**src/rtl/sd_pkg.sv**
```systemverilog
// Shared definitions for the SD SPI command/response engine: state encoding,
// frame/timing constants and the CRC7 generator polynomial.
package sd_pkg;

  typedef enum logic [2:0] {
    IDLE,
    SEND,
    WAIT,
    RECV,
    TRAIL,
    DONE
  } state_t;

  localparam int unsigned FRAME_LEN  = 48;
  localparam int unsigned NCR_MAX    = 64;
  localparam int unsigned NRC_CYCLES = 8;
  localparam int unsigned R1_LEN     = 8;
  localparam int unsigned R37_LEN    = 40;

  localparam logic [39:0] TIMEOUT_RESP = 40'hFF_FFFF_FFFF;
  // x^7 + x^3 + 1 with the x^7 term implicit
  localparam logic [6:0]  CRC7_POLY    = 7'h09;

  // CMD8 (R7) and CMD58 (R3) carry a 32-bit payload after R1
  function automatic logic isLongResp(input logic [5:0] idx);
    return (idx == 6'd8) || (idx == 6'd58);
  endfunction

endpackage

```
**src/rtl/sd_crc7.sv**
```systemverilog
// Combinational CRC7 (x^7+x^3+1, zero seed) over the first 40 bits of a
// command frame, MSB first.
module sd_crc7
  import sd_pkg::*;
(
  input  logic [39:0] data,
  output logic [6:0]  crc
);

  always_comb begin
    crc = '0;
    for (int unsigned i = 0; i < 40; i++) begin
      if (data[39 - i] ^ crc[6]) crc = {crc[5:0], 1'b0} ^ CRC7_POLY;
      else                       crc = {crc[5:0], 1'b0};
    end
  end

endmodule

```
**src/rtl/sd_cmd_rp.sv**
```systemverilog
// SD SPI-mode command sender and response receiver: shifts out a 48-bit
// command frame, waits for the card's R1 start bit and captures R1/R3/R7.
module sd_cmd_rp
  import sd_pkg::*;
(
  input  logic        clk,
  input  logic        reset,
  input  logic [5:0]  index,
  input  logic [31:0] argument,
  input  logic        isStart,
  output logic        isBusy,
  output logic        isFinish,
  output logic        DI,
  input  logic        DO,
  output logic [39:0] response
);

  state_t      state, nextState;
  logic [5:0]  idxLat;
  logic [31:0] argLat;
  logic [6:0]  cnt;
  logic [38:0] rxShift;
  logic [6:0]  crc;
  logic [47:0] frame;
  logic        longResp;

  sd_crc7 uCrc (
    .data ({2'b01, idxLat, argLat}),
    .crc  (crc)
  );

  assign frame    = {2'b01, idxLat, argLat, crc, 1'b1};
  assign longResp = isLongResp(idxLat);

  always_ff @(posedge clk or posedge reset) begin
    if (reset) state <= IDLE;
    else       state <= nextState;
  end

  always_comb begin
    nextState = state;
    unique case (state)
      IDLE:    if (isStart) nextState = SEND;
      SEND:    if (cnt == '0) nextState = WAIT;
      WAIT: begin
        if (!DO)                               nextState = RECV;
        else if (cnt == 7'(NCR_MAX - 1))      nextState = TRAIL;
      end
      RECV:    if (cnt == 7'd1) nextState = TRAIL;
      TRAIL:   if (cnt == 7'(NRC_CYCLES - 1)) nextState = DONE;
      DONE:    if (!isStart) nextState = IDLE;
      default: nextState = IDLE;
    endcase
  end

  always_comb begin
    DI       = 1'b1;
    isBusy   = 1'b0;
    isFinish = 1'b0;
    unique case (state)
      SEND: begin
        DI     = frame[cnt[5:0]];
        isBusy = 1'b1;
      end
      WAIT, RECV, TRAIL: isBusy = 1'b1;
      DONE:              isFinish = 1'b1;
      default: ;
    endcase
  end

  // cnt is reused: SEND bit index (down), WAIT Ncr (up), RECV bits left (down), TRAIL Nrc (up)
  always_ff @(posedge clk or posedge reset) begin
    if (reset) begin
      idxLat   <= '0;
      argLat   <= '0;
      cnt      <= '0;
      rxShift  <= '0;
      response <= '0;
    end else begin
      unique case (state)
        IDLE: begin
          if (isStart) begin
            idxLat <= index;
            argLat <= argument;
            cnt    <= 7'(FRAME_LEN - 1);
          end
        end
        SEND: cnt <= (cnt == '0) ? '0 : cnt - 7'd1;
        WAIT: begin
          if (!DO) begin
            // the start bit is the response MSB and is always 0, so clearing suffices
            rxShift <= '0;
            cnt     <= longResp ? 7'(R37_LEN - 1) : 7'(R1_LEN - 1);
          end else if (cnt == 7'(NCR_MAX - 1)) begin
            response <= TIMEOUT_RESP;
            cnt      <= '0;
          end else begin
            cnt <= cnt + 7'd1;
          end
        end
        RECV: begin
          rxShift <= {rxShift[37:0], DO};
          if (cnt == 7'd1) begin
            response <= longResp ? {rxShift, DO} : {32'h0, rxShift[6:0], DO};
            cnt      <= '0;
          end else begin
            cnt <= cnt - 7'd1;
          end
        end
        TRAIL: cnt <= (cnt == 7'(NRC_CYCLES - 1)) ? '0 : cnt + 7'd1;
        default: ;
      endcase
    end
  end

endmodule

```
**config.mk**
```make
export PLATFORM = ihp-sg13g2
export DESIGN_NAME = sd_cmd_rp
export DESIGN_NICKNAME = d
export VERILOG_FILES = /design/src/rtl/sd_pkg.sv /design/src/rtl/sd_crc7.sv /design/src/rtl/sd_cmd_rp.sv
export SDC_FILE = /design/constraint.sdc
export NUM_CORES = 1
export LEC_CHECK = 0
export CORE_MARGIN = 24
export CORE_UTILIZATION = 55
export CTS_CLUSTER_DIAMETER = 60
export DETAILED_ROUTE_END_ITERATION = 16
export DONT_BUFFER_PORTS = 1
export PLACE_DENSITY = 0.76
export REMOVE_ABC_BUFFERS = 1
export SYNTH_ARGS = -nofsm -noshare
export SYNTH_HDL_FRONTEND = slang
export SYNTH_SLANG_ARGS = --single-unit
```
**constraint.sdc**
```tcl
create_clock -name clk -period 2.9 [get_ports clk]
set_clock_uncertainty 0.1 [all_clocks]
set_input_delay 0.58 -clock clk [delete_from_list [all_inputs] [get_ports clk]]
set_output_delay 0.58 -clock clk [all_outputs]
set_load 0.03 [all_outputs]
```
==> results of run 1 <==
-- metrics by stage --
stage,utilization,setup TNS [ns],area [um2]
2_1_floorplan,-,-20.34,11380
3_3_place_gp,0.5661,0,11900
3_5_place_dp,0.5661,0,11900
4_1_cts,0.6394,0,13450
5_1_grt,0.6422,-0.02221,13500
6_report,0.6422,0,13500
-- path summary, 6_finish.rpt --
kind	cells past startpoint	end	slack, ns	from
setup / recovery	12	DI	0.07	idxLat[4]
hold / removal	2	rxShift[12]	0.21	rxShift[12]
setup reg to reg	10	response[39]	0.45	cnt[0]
hold reg to reg	2	rxShift[12]	0.21	rxShift[12]
max in group asynchronous	4	rxShift[38]	1.63	reset
min in group asynchronous	2	response[35]	0.50	reset
-- per-layer routing --
layer,share of wire,global-route usage,routed length [um]
Metal5,0.00094,0,21
Metal4,0.039,0,859
Metal2,0.54,0.2063,12090
Metal3,0.42,0.1159,9258
-- Yosys cell counts (3+ instances only) --
cell type and instances:
nand2b_1 9, mux4_1 11, buf_1 34, nor2_1 37, buf_8 3, a21oi_1 56, dfrbpq_1 127, a22oi_1 46
o21ai_1 46, xor2_1 14, or2_1 3, and2_1 6, nand3_1 8, inv_1 53, nand2_1 49, xnor2_1 65
nor4_1 3, a21o_1 4, mux2_1 39, a221oi_1 4, buf_2 7
-- cell families after synthesis --
kind of cell    after synthesis  share of synthesized area
simple gates                125                    0.08462
xor+xnor                     79                    0.09689
mux                          52                    0.09857
compound gates              157                     0.1308
flops                       127                     0.5257
buf+inv                     101                    0.06347
-- flip-flops by register name, indices dropped and copies added, names as in the netlist --
register	cells
argLat	32
cnt	7
idxLat	6
response	40
rxShift	39
state	3
-- timing repair --
item	in CTS	in global routing
endpoints found under the setup margin	1	1
pin swaps	5	15
setup buffers	4	6
resized for setup	1	6
hold endpoints to repair	0	0
-- cell type report --
type | count | area (um2) | share of cell area
flip-flops and latches | 127 | 6231 | 0.4614
multi-input cells | 413 | 4864 | 0.3602
clock buffers | 49 | 1504 | 0.1114
repair buffers | 82 | 604.2 | 0.04474
inverters | 54 | 295.7 | 0.02190
clock inverters | 1 | 5.443 | 0.0004031
-- worst min-delay path: cells and delay by family (launching register included) --
family                 cells  cell delay, ns
buffers and inverters      1            0.03
DFF                        1            0.18
AOI/OAI and AO/OA          1            0.06
==> flow_summary_export.csv, run 1 <==
group,metric,value,unit
layout,final_common_cell,"dfrbpq_1",
synthesis,yosysUniqueCellTypes,33,
floorplanning,fp.coreArea,0.02103,mm2
setup_path,cp_data_arrival_time,2.15,ns
global_route,antenna_found_initial,0,
synthesis,syn_avg_cell_area,18.47,um2
place,hpwl,16410,um
floorplanning,die_area,0.03791,mm2
floorplanning,die-width,194.7,um
sta,hold_slack,0.2130,ns
synthesis,yosysSeqAreaShare,0.5257,
clock_tree,cts_buffer_depth,3,
clock_tree,h-tree-depth,5,
layout,nets,769,
setup_path,start_kind,"flip-flop",
setup_path,crit_family,"XOR/XNOR gates",
clock_tree,cts_tree,"done",
run,max_cap_viol_count,0,
clock_tree,cts-buffers-inserted,49,
clock_tree,clock_sinks,127,
routing,ant_nets,0,
setup_path,slowest_delay,0.25,ns
global_route,grt_pass1_wl,34910,um
layout,syn_to_final_growth,14.09,%
sta,layout_setup_ws,0.06517,ns
clock_tree,cts-root-buf,"buf_8",
status,violations,"max-fanout violations",
place,place.gp.congestion,0.5263,
layout,final_cell_mix,"122 x dfrbpq_1, 80 x buf_1, 65 x xnor2_1",
routing,dr_total_vias,4939,
place,placed_cells,666,
global_route,grt_pass1_vias,4899,
floorplanning,taps,0,
floorplanning,rows,38,
routing,first_iter_violations,384,
setup_path,end_kind,"output port",
setup_path,cpMostUsedCell,"xnor2_1",
place,place_ws,0.3321,ns
global_route,grt-ovfl-total,0,
synthesis,synth_flop_cell,"dfrbpq_1",
setup_path,cp.buffers_inverters,2,
floorplanning,boundaryPins,85,
sta,slew_violations,0,
global_route,grt_usage,0.07805,
status,status,"finished, violations left",
routing,drt-total-wl,22230,um
floorplanning,die_h,194.7,um
synthesis,ys_ff_latch,127,
sta,max-slew-margin-rel,0.8288,
synthesis,ys_warn_count,1,
clock_tree,worstSkewPairLatency,0.36,ns
synthesis,yosysTopAreaCellShare,0.5257,
routing,drc,0,
routing,viasPerCell,6.803,
place,port_buffers,0,
synthesis,synth_cells,641,
routing,firstDrtPassIters,5,
clock_tree,holdBufCountCts,0,
synthesis,yosys-top-cells-area,"dfrbpq_1 53%, xnor2_1 8.0%, mux2_1 6.0%",
sta,hold_violations,0,
global_route,grt_max_degree,17,
setup_path,critPathRequiredTime,2.22,ns
layout,fillers,949,
sta,clock.fmax,352.8,MHz
sta,finalCriticalPeriod,2.835,ns
sta,setup_viol,0,
hold_path,hp-class,"reg -> reg",
routing,wl_per_cell,30.62,um
setup_path,cp_max_fo,5,
setup_path,crit_type,"reg -> out",
clock_tree,clk_pin_slew_worst_paths,0.02,ns
setup_path,crit_path_top_delay_cell,"dfrbpq_1",
floorplanning,start_util,0.5629,
synthesis,synth_area,0.01184,mm2
layout,final_cells,726,
layout,drive_above_1_share,0.08678,
sta,drv_fanout,1,
synthesis,yosysTopAreaCell,"dfrbpq_1",
setup_path,worstPathCellList,"xnor2_1 -> xnor2_1 -> buf_2 -> xnor2_1 -> xnor2_1 -> xnor2_1 -> xnor2_1 -> xnor2_1 -> a21o_1 -> a21o_2 -> nand3_1 -> buf_4",
layout,antenna_cells,0,
sta,timing.final.crit_share,0.9775,
sta,tightestPinTransition,0.4293,ns
Power of run 1 is not shown: default switching activity piles up to over one toggle a cycle in this logic, so the estimate is an artifact.
==> run 2, diff against run 1 <==
--- a/config.mk
+++ b/config.mk
@@ -10,6 +10,7 @@
 export CTS_CLUSTER_DIAMETER = 60
 export DETAILED_ROUTE_END_ITERATION = 16
 export DONT_BUFFER_PORTS = 1
+export GPL_TIMING_DRIVEN = 0
 export PLACE_DENSITY = 0.76
 export REMOVE_ABC_BUFFERS = 1
 export SYNTH_ARGS = -nofsm -noshare
==> run 2 against run 1 <==
The run still ends with max-fanout violations unresolved. Utilization is 0.93 points higher. Wire length is 8.2% higher. Register-to-register slack worse by 0.08 ns. Critical path depth stayed put. Flip-flop and latch count stayed put. Maximum frequency is 0.89% lower. Setup slack worse by 0.026 ns. Global-route usage is 0.57 points higher. Final cell count is 3.6% higher. Largest cell class unchanged.
==> flow_summary_export.csv, run 2 (synthesized netlist as in run 1, its figures left out) <==
group,metric,value,unit
floorplanning,boundaryPins,85,
floorplanning,die_h,194.7,um
layout,fillers,965,
routing,wl_per_cell,31.99,um
routing,firstDrtPassIters,5,
setup_path,r2r_cells,14,
sta,max-slew-margin-rel,0.8532,
global_route,grt_usage,0.08370,
layout,reg_top3,"response (40), rxShift (39), argLat (32)",
routing,drt-total-wl,24050,um
hold_path,hp-class,"reg -> reg",
place,place_ws,0.1748,ns
sta,layout_setup_ws,0.03957,ns
setup_path,slowest_delay,0.27,ns
setup_path,crit_family,"XOR/XNOR gates",
routing,viasPerCell,6.888,
layout,ff_latch_area,0.006236,mm2
layout,final_common_cell,"dfrbpq_1",
setup_path,crit_type,"reg -> out",
sta,setup_viol,0,
floorplanning,rows,38,
sta,hold_violations,0,
place,port_buffers,0,
layout,drive_above_1_share,0.09309,
setup_path,end_kind,"output port",
setup_path,cp_data_arrival_time,2.18,ns
clock_tree,cts-buffers-inserted,49,
layout,max_flop_register,"response",
status,status,"finished, violations left",
routing,drc,0,
clock_tree,h-tree-depth,5,
clock_tree,cts_buffer_depth,3,
place,place.gp.congestion,0.5240,
status,violations,"max-fanout violations",
routing,ant_nets,0,
clock_tree,clock_sinks,127,
clock_tree,cts_tree,"done",
floorplanning,die-width,194.7,um
setup_path,critPathRequiredTime,2.22,ns
sta,slew_violations,0,
sta,tightestPinTransition,0.3680,ns
sta,drv_fanout,1,
setup_path,crit_path_top_delay_cell,"nand3_1",
clock_tree,cts-root-buf,"buf_8",
layout,multiInputGateArea,0.004864,mm2
hold_path,holdPathStages,2,
setup_path,start_kind,"flip-flop",
sta,finalCriticalPeriod,2.860,ns
clock_tree,clk_pin_slew_worst_paths,0.02,ns
routing,first_iter_violations,429,
clock_tree,worstSkewPairLatency,0.36,ns
floorplanning,fp.coreArea,0.02103,mm2
sta,timing.final.crit_share,0.9864,
place,dpl_cell_area,0.01199,mm2
layout,nets,795,
setup_path,cp_max_fo,6,
setup_path,cpMostUsedCell,"xnor2_1",
setup_path,worstPathCellList,"xnor2_1 -> buf_1 -> xnor2_1 -> xnor2_1 -> xnor2_1 -> xnor2_1 -> xnor2_1 -> buf_1 -> o21ai_1 -> a21o_1 -> a21o_2 -> nand3_1",
sta,grt_setup_unrepaired,"true",
global_route,antenna_found_initial,0,
layout,final_cell_area,0.01370,mm2
global_route,grt_pass1_vias,5167,
routing,dr_total_vias,5180,
layout,final_cell_mix,"119 x dfrbpq_1, 102 x buf_1, 65 x xnor2_1",
setup_path,cp.depth,12,
setup_path,cp.buffers_inverters,2,
floorplanning,taps,0,
global_route,grt_max_degree,17,
sta,clock.fmax,349.6,MHz
run,max_cap_viol_count,0,
global_route,grt_pass1_wl,36860,um
global_route,grt-ovfl-total,0,
clock_tree,holdBufCountCts,0,
layout,antenna_cells,0,
floorplanning,start_util,0.5629,
floorplanning,die_area,0.03791,mm2
place,hpwl,17270,um
layout,largest_reg_flops,40,
layout,syn_to_final_growth,15.74,%
run 2: layout make-up:
type | instances | share of cell area
clock buffer | 49 | 0.1098
clock inverter | 1 | 0.0003973
inverter | 54 | 0.02159
multi-input combinational | 413 | 0.3551
sequential | 127 | 0.4552
timing repair buffer | 108 | 0.05801
run 2: timing repair:
item,in CTS,in global routing
endpoints found under the setup margin,1,1
pin swaps,18,19
endpoints found under the hold margin,0,0
resized for setup,5,7
setup buffers,16,8
run 2: final timing paths:
check / from / end / slack [ns]
max: idxLat[0] / DI / 0.04
min: rxShift[38] / rxShift[38] / 0.21
max reg2reg: cnt[0] / response[23] / 0.37
min reg2reg: rxShift[38] / rxShift[38] / 0.21
max in group asynchronous: reset / argLat[20] / 1.20
min in group asynchronous: reset / response[22] / 0.47
run 2: routing by layer:
layer	global-route usage	up-vias	wire length (um)
Metal5	0	-	0
Metal3	0.1235	186	10090
Metal2	0.2190	2466	12960
Metal4	0.003212	0	1002
Metal1	-	2528	-
run 2: per-stage QoR:
stage	cells	hold WS, ns	setup TNS, ns	util
finish	752	0.2063	0	0.6515
CTS	744	0.2109	0	0.6481
floorplan	594	0.1750	-20.34	-
global placement	594	0.1921	-108.97	0.5412
detailed placement	678	0.1985	0	0.5702
global route	752	0.2065	-0.1378	0.6515
run 2: worst reg2reg max path: stages, from the launching register on:
cell      delay (ns)
dfrbpq_1        0.22
buf_2           0.24
buf_2           0.23
and2_1          0.19
and3_2          0.20
nand3_1         0.13
or2_1           0.16
o21ai_1         0.13
nand2_1         0.08
buf_1           0.13
buf_1           0.13
buf_1           0.16
buf_1           0.17
nand2_1         0.08
o21ai_1         0.06
Power of run 2 is left out for the same reason.
